[src/rtl/rd_pkg.sv]
// rtl/rd_pkg.sv - shared constants, disparity type and popcount sizing for rd_monitor
package rd_pkg;

  // Running disparity encoding on rd_out
  localparam logic RD_NEG = 1'b0;
  localparam logic RD_POS = 1'b1;

  // Wide enough to hold +/-SYM_W for any realistic symbol width
  localparam int DISP_W = 16;
  typedef logic signed [DISP_W-1:0] disp_t;

  // Bits needed to count every one in a symbol without truncation
  function automatic int clog2_ones(input int sym_w);
    return $clog2(sym_w + 1);
  endfunction

endpackage

[src/rtl/rd_lane.sv]
// rtl/rd_lane.sv - one lane: popcount, disparity classification, RD register and error flags
module rd_lane
  import rd_pkg::*;
#(
  parameter int   SYM_W   = 10,
  parameter logic INIT_RD = RD_NEG
) (
  input  logic             clk,
  input  logic             reset,
  input  logic             i_start,
  input  logic             i_push,
  input  logic [SYM_W-1:0] i_sym,
  output logic             o_rd,
  output logic             o_err_disp,
  output logic             o_err_rd,
  output logic             o_err_now
);

  localparam int POP_W = clog2_ones(SYM_W);

  if ((SYM_W % 2) != 0 || SYM_W < 4) begin : g_bad_sym_w
    $error("rd_lane: SYM_W must be even and at least 4");
  end

  logic [POP_W-1:0] w_ones;
  disp_t            w_disp;
  logic             w_rd_nxt;
  logic             w_err_disp_nxt;
  logic             w_err_rd_nxt;
  logic             r_rd;
  logic             r_err_disp;
  logic             r_err_rd;

  // Count the ones in the incoming symbol
  always_comb begin
    w_ones = '0;
    for (int b = 0; b < SYM_W; b++) begin
      w_ones = w_ones + POP_W'(i_sym[b]);
    end
  end

  // Disparity = 2*ones - SYM_W; the cast zero-extends the unsigned count first
  assign w_disp = (disp_t'(w_ones) <<< 1) - disp_t'(SYM_W);

  // Classify the symbol against current RD; resync wins over a valid push
  always_comb begin
    w_rd_nxt       = r_rd;
    w_err_disp_nxt = 1'b0;
    w_err_rd_nxt   = 1'b0;
    if (i_start) begin
      w_rd_nxt = INIT_RD;
    end else if (i_push) begin
      if (w_disp == disp_t'(2)) begin
        if (r_rd == RD_POS) w_err_rd_nxt = 1'b1;
        else                w_rd_nxt     = RD_POS;
      end else if (w_disp == -disp_t'(2)) begin
        if (r_rd == RD_NEG) w_err_rd_nxt = 1'b1;
        else                w_rd_nxt     = RD_NEG;
      end else if (w_disp != disp_t'(0)) begin
        w_err_disp_nxt = 1'b1;
        w_rd_nxt       = (w_disp > disp_t'(0)) ? RD_POS : RD_NEG;
      end
    end
  end

  // Register RD and single-cycle error pulses
  always_ff @(posedge clk) begin
    if (!reset) begin
      r_rd       <= INIT_RD;
      r_err_disp <= 1'b0;
      r_err_rd   <= 1'b0;
    end else begin
      r_rd       <= w_rd_nxt;
      r_err_disp <= w_err_disp_nxt;
      r_err_rd   <= w_err_rd_nxt;
    end
  end

  assign o_rd       = r_rd;
  assign o_err_disp = r_err_disp;
  assign o_err_rd   = r_err_rd;
  // Unregistered error flag so the shared counter lands in the same cycle as the pulses
  assign o_err_now  = w_err_disp_nxt | w_err_rd_nxt;

endmodule

[src/rtl/rd_monitor.sv]
// rtl/rd_monitor.sv - multi-lane running-disparity monitor with saturating error counter
module rd_monitor
  import rd_pkg::*;
#(
  parameter int   LANES   = 1,
  parameter int   SYM_W   = 10,
  parameter int   CNT_W   = 16,
  parameter logic INIT_RD = RD_NEG
) (
  input  logic                   clk,
  input  logic                   reset,
  input  logic [LANES-1:0]       startin,
  input  logic [LANES*SYM_W-1:0] dataout,
  input  logic [LANES-1:0]       pushout,
  input  logic                   clr_cnt,
  output logic [LANES-1:0]       rd_out,
  output logic [LANES-1:0]       err_disp,
  output logic [LANES-1:0]       err_rd,
  output logic [CNT_W-1:0]       err_cnt
);

  if (LANES < 1 || LANES > 16) begin : g_bad_lanes
    $error("rd_monitor: LANES must be in 1..16");
  end

  localparam int SUM_W = $clog2(LANES + 1);
  localparam int EXT_W = ((CNT_W > SUM_W) ? CNT_W : SUM_W) + 1;
  localparam logic [EXT_W-1:0] CNT_MAX = EXT_W'({CNT_W{1'b1}});

  logic [LANES-1:0] w_err_now;
  logic [SUM_W-1:0] w_err_sum;
  logic [EXT_W-1:0] w_total;
  logic [CNT_W-1:0] r_cnt;

  for (genvar g = 0; g < LANES; g++) begin : g_lane
    rd_lane #(
      .SYM_W   (SYM_W),
      .INIT_RD (INIT_RD)
    ) u_lane (
      .clk        (clk),
      .reset      (reset),
      .i_start    (startin[g]),
      .i_push     (pushout[g]),
      .i_sym      (dataout[g*SYM_W +: SYM_W]),
      .o_rd       (rd_out[g]),
      .o_err_disp (err_disp[g]),
      .o_err_rd   (err_rd[g]),
      .o_err_now  (w_err_now[g])
    );
  end

  // Number of lanes erroring this cycle
  always_comb begin
    w_err_sum = '0;
    for (int l = 0; l < LANES; l++) begin
      w_err_sum = w_err_sum + SUM_W'(w_err_now[l]);
    end
  end

  // One extra bit of headroom so overflow is visible before saturation
  assign w_total = EXT_W'(r_cnt) + EXT_W'(w_err_sum);

  // Saturating error counter; clear drops any errors of the same cycle
  always_ff @(posedge clk) begin
    if (!reset) begin
      r_cnt <= '0;
    end else if (clr_cnt) begin
      r_cnt <= '0;
    end else if (w_total > CNT_MAX) begin
      r_cnt <= CNT_MAX[CNT_W-1:0];
    end else begin
      r_cnt <= w_total[CNT_W-1:0];
    end
  end

  assign err_cnt = r_cnt;

endmodule

[config.mk]
export PLATFORM = ihp-sg13g2
export DESIGN_NAME = rd_monitor
export DESIGN_NICKNAME = d
export VERILOG_FILES = /design/src/rtl/rd_pkg.sv /design/src/rtl/rd_lane.sv /design/src/rtl/rd_monitor.sv
export SDC_FILE = /design/constraint.sdc
export NUM_CORES = 1
export LEC_CHECK = 0
export ABC_AREA = 1
export BUFFER_PORTS_ARGS = -buffer_cell sg13g2_buf_2
export CAP_MARGIN = 25
export CORE_MARGIN = 20
export CORE_UTILIZATION = 55
export CTS_BUF_LIST = sg13g2_buf_8
export DETAILED_ROUTE_END_ITERATION = 10
export PLACE_DENSITY = 0.8
export SLEW_MARGIN = 20
export SYNTH_ARGS = -nofsm -noshare
export SYNTH_HDL_FRONTEND = slang
export SYNTH_SLANG_ARGS = --single-unit
export TNS_END_PERCENT = 100
[constraint.sdc]
create_clock -name clk -period 3.5 [get_ports clk]
set_input_delay 0.175 -clock clk [delete_from_list [all_inputs] [get_ports clk]]
set_output_delay 0.175 -clock clk [all_outputs]
set_load 0.01 [all_outputs]
==> results of run 1 <==
[logic make-up (layout without fill, tap and decap cells)]
kind of cell              after synthesis  count (layout)  share of synthesized area [%]
AOI/OAI and AO/OA                      26              26                          13.86
xor gates and xnor gates               16              16                          10.62
buffers and inverters                  25              73                          6.805
DFF                                    19              19                          42.57
other                                   1              19                         0.3320
and+or+nand+nor                        64              64                          25.81
[cell usage after synthesis]
| master | n | area (um^2) |
|---|---|---|
| buf_1 | 1 | 7.258 |
| nor3_2 | 3 | 48.99 |
| nor3_1 | 2 | 18.14 |
| nor2b_1 | 5 | 45.36 |
| a21oi_1 | 8 | 72.58 |
| tiehi | 1 | 7.258 |
| inv_2 | 1 | 7.258 |
| xor2_1 | 1 | 14.52 |
| and2_1 | 1 | 9.072 |
| a22oi_1 | 1 | 10.85 |
| a21oi_2 | 12 | 174.2 |
| inv_1 | 22 | 119.8 |
| nand2b_1 | 5 | 45.36 |
| nand2_2 | 5 | 54.43 |
| nor2b_2 | 1 | 12.70 |
| buf_4 | 1 | 14.52 |
| nand4_1 | 2 | 21.77 |
| dfrbpq_1 | 19 | 930.8 |
| nand2_1 | 17 | 123.4 |
| o21ai_1 | 5 | 45.36 |
| xnor2_1 | 15 | 217.7 |
| nand3_1 | 10 | 90.72 |
| nor2_1 | 13 | 94.35 |
[through the flow]
stage	worst slack, ns	setup TNS, ns	instance area (um^2)	power, mW	hold slack, ns
2_1_floorplan	0.5284	0	2317	0.3602	0.2337
3_3_place_gp	0.2535	0	2624	0.3746	0.3081
3_5_place_dp	0.1005	0	2624	0.3771	0.3105
4_1_cts	0.2457	0	2747	0.5399	0.1655
5_1_grt	-0.04317	-0.2213	2803	0.5556	0.1672
6_report	0.3434	0	2803	0.5368	0.1679
[final timing paths]
| path | endpoint | cells after the start |
|---|---|---|
| min reg2reg | err_cnt[14]$_SDFF_PP0_ | 2 |
| max | err_cnt[0]$_SDFF_PP0_ | 29 |
| max reg2reg | err_cnt[0]$_SDFF_PP0_ | 14 |
| min | g_lane[0].u_lane.o_rd$_SDFFE_PP0P_ | 2 |
[power breakdown]
part / switching (mW) / internal (mW)
clock network: 0.0545 / 0.106
registers: 0.00138 / 0.299
logic: 0.0420 / 0.0339
[timing repair]
action	CTS	global route
setup buffers	0	7
resized for setup	0	2
endpoints found under the setup margin	0	14
[area by class of cell]
| type | instances | area (um^2) |
|---|---|---|
| clock buffer | 5 | 117.9 |
| clock inverter | 1 | 5.443 |
| fill | 166 | 762.0 |
| inverter | 23 | 127.0 |
| multi-input combinational | 106 | 1100 |
| sequential | 19 | 930.8 |
| tie | 19 | 137.9 |
| timing repair buffer | 44 | 384.7 |
[per-layer routing]
layer   vias to the layer above  share of wire [%]
Metal1                      606                  -
Metal2                      475                 55
Metal3                        7                 44
Metal4                        0               0.35
Metal5                        -                  0
[flip-flops by register name (all words and copies together), names as in the netlist]
register                  flops
g_lane.u_lane.o_err_rd        1
err_cnt                      16
g_lane.u_lane.o_rd            1
g_lane.u_lane.o_err_disp      1
==> metrics.md, run 1 <==
| Metric | Value |
|---|---|
| CP endpoint kind | `flip-flop` |
| Worst Hold Class | `in2reg` |
| GR peak layer | `Metal2` |
| Crit start category | `input pin` |
| DRC viols | `0` |
| GP Congestion | `0.4929` |
| CP Class | `in2reg` |
| Metal2 Track Usage GR | `12.86%` |
| GRT Total Usage | `5.050%` |
| Status | `completed` |
| Max-Cap Viols | `0` |
| Antenna violations before repair | `0` |
| Vias in the first global route | `1096` |
| Wire length on Metal2 | `2073 um` |
| DP Wirelength | `3042 um` |
| Yosys warning count | `1` |
| Initial drt markers | `32` |
| Vias/cell | `5.014` |
| Relative slew slack | `90.91%` |
| Final slew viol count | `0` |
| Clock Sinks | `19` |
| Metal3 Use GR | `7.966%` |
| Syn Area/Cell | `14.48 um^2` |
| Worst path required time | `3.51 ns` |
| Placed Cells | `204` |
| Final Hold Vio Count | `0` |
| CTS tree | `built` |
| Core box area | `3565 um^2` |
| Slowest Stage Delay on Critical Path | `0.18 ns` |
| Net count, final | `233` |
| Tcrit/Tclk final | `90.19%` |
| Port Buffers | `33` |
| DRT Wirelength | `3746 um` |
| Non-Filler Instances | `217` |
| Flop-to-flop setup slack | `1.46 ns` |
| Yosys reg bits | `19` |
| CP Data Arrival Time | `3.16 ns` |
| Leakage Power | `63.14 nW` |
| TAP cells | `0` |
| Clk Latency, worst-skew pair | `0.14 ns` |
| Fin crit period | `3.157 ns` |
| Metal3 WL | `1659 um` |
| Final core occ | `78.63%` |
| Metal4 wire length | `13 um` |
| Area growth syn-to-layout | `28.22%` |
| Hold Startpoint | `startin` |
| Die height | `103.1 um` |
| CTS Buffer Depth | `2` |
| Netlist cell types | `23` |
| Peak VDD IR | `1064 uV` |
| Setup Skew | `0.001477 ns` |
| Worst path bufs/invs | `4` |
| Antenna diode count | `0` |
| Commonest non-fill, non-tap cells in the layout | `buf_2, inv_1, dfrbpq_1, tiehi, nand2_1` |
| Reg clk slew, reported paths | `0.03 ns` |
| Num rows | `15` |
| Total gr overflow | `0` |
| Worst Tran Pin Value | `0.2279 ns` |
| Router iterations before antenna repair | `4` |
| Post-synthesis sequential area ratio | `42.57%` |
| Post-route ant nets | `0` |
| Share of cells above drive strength 1 | `29.03%` |
| Full die area | `10620 um^2` |
| Largest net degree at the start of global routing | `9` |
| Io pins | `34` |
| Root buf cell | `buf_8` |
| Fmax | `0.3168 GHz` |
| Top fanout value on the critical path | `8` |
| H-tree depth | `2` |
| CP most frequent cell | `nand3_1` |
| Max-fanout violation count | `0` |
| Cts-stage hold buffer count | `0` |
| Die width | `103.1 um` |
| Post-Syn Area | `2186 um^2` |
| FF-to-FF Start | `g_lane[0].u_lane.o_rd$_SDFFE_PP0P_` |
| Critical Path Source | `dataout[1]` |
| Cts bufs inserted | `5` |
| Most common cell after layout, fill and taps aside | `buf_2` |
| Starting Density | `61.32%` |
| First-pass GRT wire length | `6048 um` |
| Routed len/inst | `17.26 um` |
| Cell family with most CP delay | `simple AND/OR/NAND/NOR gates` |
| Grt Metal4 use | `0%` |
| Gate Count Post-Synth | `151` |
| Endpoints failing setup | `0` |
| Slowest stage cell, crit path | `xor2_1` |
| Vias | `1088` |
| Pwr dens | `191.5 nW/um^2` |
No activity file was read; power rests on OpenSTA's default activity.
==> run 2: changes to the inputs <==
- PLACE_DENSITY: 0.8 -> 0.79
- SYNTH_HIERARCHICAL: default -> 1
==> run 2 against run 1 <==
  * Worst setup slack better by 0.090 ns
  * Core utilization decreased by 6.0 points
  * Largest cell class unchanged
  * Fmax up 2.9%
  * Critical path type unchanged
  * Total power increased by 3.4%
  * Sequential share of layout area up 0.24 points
  * Critical path depth down 1
  * Non-clock buffer count fell by 7
  * Register-to-register slack worse by 0.03 ns
==> metrics.md, run 2 <==
| Metric | Value |
|---|---|
| Status | `completed` |
| Total gr overflow | `0` |
| Worst Tran Pin Value | `0.2327 ns` |
| Pwr dens | `199.4 nW/um^2` |
| Worst R2R End | `err_cnt[4]$_SDFF_PP0_` |
| Pre-CTS setup slack | `0.2941 ns` |
| Full die area | `10750 um^2` |
| DRC viols | `0` |
| Vias/cell | `4.995` |
| Commonest non-fill, non-tap cells in the layout | `buf_2, inv_1, dfrbpq_1, tiehi` |
| Register-to-Register Path Depth | `12` |
| DP Area | `2660 um^2` |
| Leakage Power | `83.20 nW` |
| Post-route ant nets | `0` |
| Worst path required time | `3.50 ns` |
| Max-Cap Viols | `0` |
| Hold Path Sink | `g_lane[0].u_lane/o_rd$_SDFFE_PP0P_` |
| Final slew viol count | `0` |
| Peak VDD IR | `3417 uV` |
| Vias in the first global route | `1113` |
| TAP cells | `0` |
| Netlist cell types | `26` |
| Net count, final | `226` |
| Post-CTS Setup Inserts | `0` |
| Clock Sinks | `19` |
| Synth top area share | `41.74%` |
| Port Buffers | `33` |
| Top_reg_cell synth | `dfrbpq_1` |
| GP Congestion | `0.5202` |
| FF-to-FF Start | `g_lane[0].u_lane/o_rd$_SDFFE_PP0P_` |
| Unrepaired setup endpoints after global routing | `no` |
| Fmax | `0.3261 GHz` |
| Tcrit/Tclk final | `87.63%` |
| CP Data Arrival Time | `3.07 ns` |
| Syn Area/Cell | `14.67 um^2` |
| DP Wirelength | `3287 um` |
| Count leader, synth | `inv_1` |
| Post-synthesis sequential area ratio | `41.74%` |
| CTS tree | `built` |
| Design area | `2783 um^2` |
| DRT Wirelength | `3885 um` |
| Root buf cell | `buf_8` |
| Yosys reg bits | `19` |
| Router iterations before antenna repair | `4` |
| Post-Syn Area | `2230 um^2` |
| Num rows | `16` |
| Setup Skew | `0.002709 ns` |
| Commonest cells post-synth | `inv_1, dfrbpq_1, a21oi_1, xnor2_1, nand2_1` |
| Hold depth | `3` |
| Slowest stage cell, crit path | `nand4_1` |
| Final Hold Vio Count | `0` |
| Fin crit period | `3.067 ns` |
| Area of the multi-input gates | `1132 um^2` |
| Clk Latency, worst-skew pair | `0.14 ns` |
| Core box area | `3832 um^2` |
| Final core occ | `72.63%` |
| Relative slew slack | `90.72%` |
| Largest net degree at the start of global routing | `9` |
| GRT Total Usage | `5.361%` |
| Area growth syn-to-layout | `24.82%` |
| Antenna violations before repair | `0` |
| Die width | `103.7 um` |
| Min Hold Slack | `0.2213 ns` |
| CTS Buffer Depth | `2` |
| Die height | `103.7 um` |
| Largest register FFs | `16` |
| Endpoints failing setup | `0` |
| Yosys top cell by area | `dfrbpq_1` |
| Slowest Stage Delay on Critical Path | `0.23 ns` |
| Share of cells above drive strength 1 | `31.43%` |
| Vias | `1049` |
| Hold Startpoint | `reset` |
| Max-fanout violation count | `0` |
| Starting Density | `58.19%` |
| Register area | `930.8 um^2` |
| CTS resizes | `0` |
| CP most frequent cell | `nand2_2` |
| Io pins | `34` |
| Antenna diode count | `0` |
| Reg clk slew, reported paths | `0.03 ns` |
| Cts-stage hold buffer count | `0` |
| Gate Count Post-Synth | `152` |
| Initial drt markers | `49` |
| H-tree depth | `2` |
| CP Class | `in2reg` |
| Most common cell after layout, fill and taps aside | `buf_2` |
| Critical Path Source | `dataout[3]` |
| Synth top area cells | `dfrbpq_1, xnor2_1, a21oi_1` |
| Top fanout value on the critical path | `8` |
| CP endpoint kind | `flip-flop` |
| Worst Hold Class | `in2reg` |
| Cts bufs inserted | `5` |
| Yosys warning count | `4` |
| Fillers | `175` |
| Routed len/inst | `18.50 um` |
| First-pass GRT wire length | `6415 um` |
| Crit start category | `input pin` |
| Flop-to-flop setup slack | `1.43 ns` |
| Setup ws final | `0.4330 ns` |
| Setup TNS | `0 ns` |
## run 2: stage by stage
stage	std cells	power, mW
6_report	210	0.5550
3_5_place_dp	204	0.3950
5_1_grt	210	0.5759
3_3_place_gp	204	0.3904
2_1_floorplan	169	0.3748
4_1_cts	210	0.5575
## run 2: report_power, final
part / switching, mW / total, mW / internal [mW]
clock: 0.0556 / 0.162 / 0.106
sequential: 0.00198 / 0.302 / 0.300
combinational: 0.0490 / 0.0919 / 0.0429
total: 0.107 / 0.555 / 0.448
## run 2: logic make-up after synthesis
logic type | count (synthesis) | share of synthesized area [%]
AO/OA/AOI/OAI | 23 | 10.09
XOR/XNOR | 19 | 12.37
buffers and inverters | 25 | 6.835
flip-flops | 19 | 41.74
other | 2 | 0.6509
AND/OR/NAND/NOR | 64 | 28.32
## run 2: critical path, delay by kind of cell
kind,cells,cell delay (ns)
simple gates,23,2.41
buf+inv,3,0.29
compound gates,2,0.18
## run 2: worst max-delay path by stage
stage                       endpoint  slack, ns  cells past startpoint
2_1_floorplan  err_cnt[0]$_SDFF_PP0_       0.65                     30
3_3_place_gp   err_cnt[1]$_SDFF_PP0_       0.48                     27
3_5_place_dp   err_cnt[2]$_SDFF_PP0_       0.29                     28
4_1_cts        err_cnt[4]$_SDFF_PP0_       0.43                     28
5_1_grt        err_cnt[2]$_SDFF_PP0_       0.06                     26
6_report       err_cnt[4]$_SDFF_PP0_       0.43                     28
## run 2: per-layer routing
metal   global-route usage, %  wire, um  vias up
Metal1                      -         -      591
Metal2                  14.29      2231      445
Metal3                  8.007      1595       13
Metal4                      0        58        0
Metal5                      0         0        -
## run 2: cell type report
class | count | area share (%)
multi-input combinational | 106 | 40.68
clock inverter | 1 | 0.1956
inverter | 23 | 4.694
clock buffer | 5 | 4.237
sequential | 19 | 33.44
tie | 19 | 4.954
timing repair buffer | 37 | 11.80
==> run 3: changes to the inputs <==
- ABC_AREA: 1 -> default
- CORE_UTILIZATION: 55 -> 57
- PLACE_DENSITY: 0.79 -> 0.8
==> run 3 against run 2 <==
  * Synthesized cell count rose by 24%
  * Routed wire length rose by 32%
  * Hold slack improved by 0.0047 ns
  * First-iteration DRC count rose by 140%
  * Core utilization rose by 0.32 points
  * Via count rose by 49%
  * Clock power barely moved
  * Sequential cell count did not move
  * Clock skew barely moved
  * Non-clock buffer count rose by 5
  * Register-to-register slack improved by 0.40 ns
  * Sequential power barely moved
  * Largest power group unchanged
  * Highest routed layer unchanged
==> metrics.md, run 3 <==
| Metric | Value |
|---|---|
| Cts-stage hold buffer count | `0` |
| Starting Density | `61.52%` |
| Num rows | `17` |
| Top fanout value on the critical path | `7` |
| Leakage Power | `93.04 nW` |
| Setup Skew | `0.002695 ns` |
| Clock Sinks | `19` |
| CTS resizes | `0` |
| Most common cell after layout, fill and taps aside | `buf_2` |
| Critical Path Source | `dataout[3]` |
| Placed Cells | `240` |
| CTS tree | `built` |
| TAP cells | `0` |
| Worst Tran Pin Value | `0.3056 ns` |
| Max-Cap Viols | `0` |
| Post-route ant nets | `0` |
| Vias | `1562` |
| Largest register FFs | `16` |
| Router iterations before antenna repair | `4` |
| Fmax | `0.3590 GHz` |
| CTS Buffer Depth | `2` |
| DRC viols | `0` |
| Antenna diode count | `0` |
| Cts bufs inserted | `5` |
| Netlist cell types | `35` |
| Pwr dens | `175.1 nW/um^2` |
| Tcrit/Tclk final | `79.58%` |
| CP Class | `in2reg` |
| Flop-to-flop setup slack | `1.83 ns` |
| Clk Latency, worst-skew pair | `0.14 ns` |
| Worst path required time | `3.52 ns` |
| DP Area | `3072 um^2` |
| Synth top area cells | `dfrbpq_1, xnor2_1, a21oi_1` |
| Largest net degree at the start of global routing | `9` |
| GRT Total Usage | `6.218%` |
| Register-to-Register Path Depth | `8` |
| GP Congestion | `0.5153` |
| Total gr overflow | `0` |
| DRT Wirelength | `5138 um` |
| Final slew viol count | `0` |
| Endpoints failing setup | `0` |
| Share of cells above drive strength 1 | `18.29%` |
| Post-Syn Area | `2694 um^2` |
| Final core occ | `72.95%` |
| Final Hold Vio Count | `0` |
| CP endpoint kind | `flip-flop` |
| Unrepaired setup endpoints after global routing | `no` |
| Commonest non-fill, non-tap cells in the layout | `buf_2, a21oi_1, xnor2_1, dfrbpq_1, tiehi` |
| Peak VDD IR | `1054 uV` |
| Status | `completed` |
| Synth top area share | `34.55%` |
| Register area | `930.8 um^2` |
| Relative slew slack | `87.81%` |
| FF-to-FF Start | `g_lane[0].u_lane/o_rd$_SDFFE_PP0P_` |
| Syn Area/Cell | `14.33 um^2` |
| Vias/cell | `6.350` |
| Die width | `108.8 um` |
| Count leader, synth | `a21oi_1` |
| Non-Filler Instances | `246` |
| Gate Count Post-Synth | `188` |
| Antenna violations before repair | `0` |
| Worst Hold Class | `in2reg` |
| Full die area | `11830 um^2` |
| Root buf cell | `buf_8` |
| Die height | `108.8 um` |
| Reg clk slew, reported paths | `0.02 ns` |
| Port Buffers | `33` |
| CP Data Arrival Time | `2.80 ns` |
| Fin crit period | `2.785 ns` |
| Post-synthesis sequential area ratio | `34.55%` |
| H-tree depth | `2` |
| Setup TNS | `0 ns` |
| Fillers | `193` |
| Commonest cells post-synth | `a21oi_1, dfrbpq_1, xnor2_1, inv_1, o21ai_1` |
| Core box area | `4380 um^2` |
| Top_reg_cell synth | `dfrbpq_1` |
| Worst Setup EP | `err_cnt[14]$_SDFF_PP0_` |
| Max-fanout violation count | `0` |
| First-pass GRT wire length | `8287 um` |
| Area of the multi-input gates | `1568 um^2` |
| Yosys reg bits | `19` |
| Worst R2R End | `err_cnt[14]$_SDFF_PP0_` |
| Yosys top cell by area | `dfrbpq_1` |
| Routed len/inst | `20.89 um` |
| Initial drt markers | `116` |
| Net count, final | `262` |
| Vias in the first global route | `1371` |
| DP Wirelength | `4210 um` |
| Yosys warning count | `4` |
| Io pins | `34` |
| Crit start category | `input pin` |
| Area growth syn-to-layout | `18.59%` |
| Post-CTS Setup Inserts | `0` |
| Design area | `3195 um^2` |
## run 3: cell families (layout without fill, tap and decap cells)
logic type / after synthesis / count (layout) / share of synthesized area, %
simple gates: 78 / 78 / 28.42
other cells: 2 / 19 / 0.5387
mux: 1 / 1 / 0.6734
compound gates: 47 / 47 / 17.78
flops: 19 / 19 / 34.55
xor+xnor: 21 / 21 / 11.31
buf+inv: 20 / 61 / 6.734
## run 3: through the flow
stage / hold slack, ns / worst slack, ns / power, mW
4_1_cts: 0.2205 / 0.7799 / 0.5616
2_1_floorplan: 0.2765 / 1.271 / 0.3784
6_report: 0.2260 / 0.7147 / 0.5594
3_3_place_gp: 0.3197 / 0.8025 / 0.3962
3_5_place_dp: 0.3261 / 0.6308 / 0.3999
5_1_grt: 0.2276 / 0.4763 / 0.5835
## run 3: report_power, final
group          internal (mW)  switching (mW)
sequential             0.300         0.00225
clock                  0.106          0.0544
combinational         0.0400          0.0572
total                  0.446           0.114
## run 3: layer usage
| metal | vias to the layer above | routed length, um | global-route usage, % |
|---|---|---|---|
| Metal5 | - | 0 | 0 |
| Metal4 | 0 | 376 | 0.2816 |
| Metal3 | 85 | 1908 | 7.736 |
| Metal2 | 693 | 2853 | 18.34 |
| Metal1 | 784 | - | - |
## run 3: final cells by class
cell class              count  share of cell area, %
repair buffers             42                  11.41
clock inverters             1                 0.1704
tie cells                  19                  4.316
multi-input cells         147                  49.06
flip-flops and latches     19                  29.13
inverters                  13                  2.215
clock buffers               5                  3.691
## run 3: critical path: stages
cell      delay, ns
buf_2          0.07
buf_1          0.13
xnor2_1        0.22
a221oi_1       0.22
or4_1          0.14
o21ai_1        0.15
o21ai_1        0.20
nand4_1        0.16
xnor2_1        0.16
a21oi_1        0.18
nand4_1        0.26
buf_1          0.19
nor4_2         0.26
and4_1         0.22
nor3_1         0.04
## run 3: how the worst min path moves through the flow
stage	start	endpoint	slack [ns]	cells after the start
3_3_place_gp	err_cnt[12]$_SDFF_PP0_	err_cnt[12]$_SDFF_PP0_	0.32	2
5_1_grt	reset	g_lane[0].u_lane/o_err_disp$_SDFF_PN0_	0.23	3
6_report	reset	g_lane[0].u_lane/o_err_disp$_SDFF_PN0_	0.23	3
3_5_place_dp	err_cnt[12]$_SDFF_PP0_	err_cnt[12]$_SDFF_PP0_	0.33	2
4_1_cts	reset	g_lane[0].u_lane/o_err_disp$_SDFF_PN0_	0.22	3
2_1_floorplan	reset	g_lane[0].u_lane/o_err_disp$_SDFF_PN0_	0.28	2
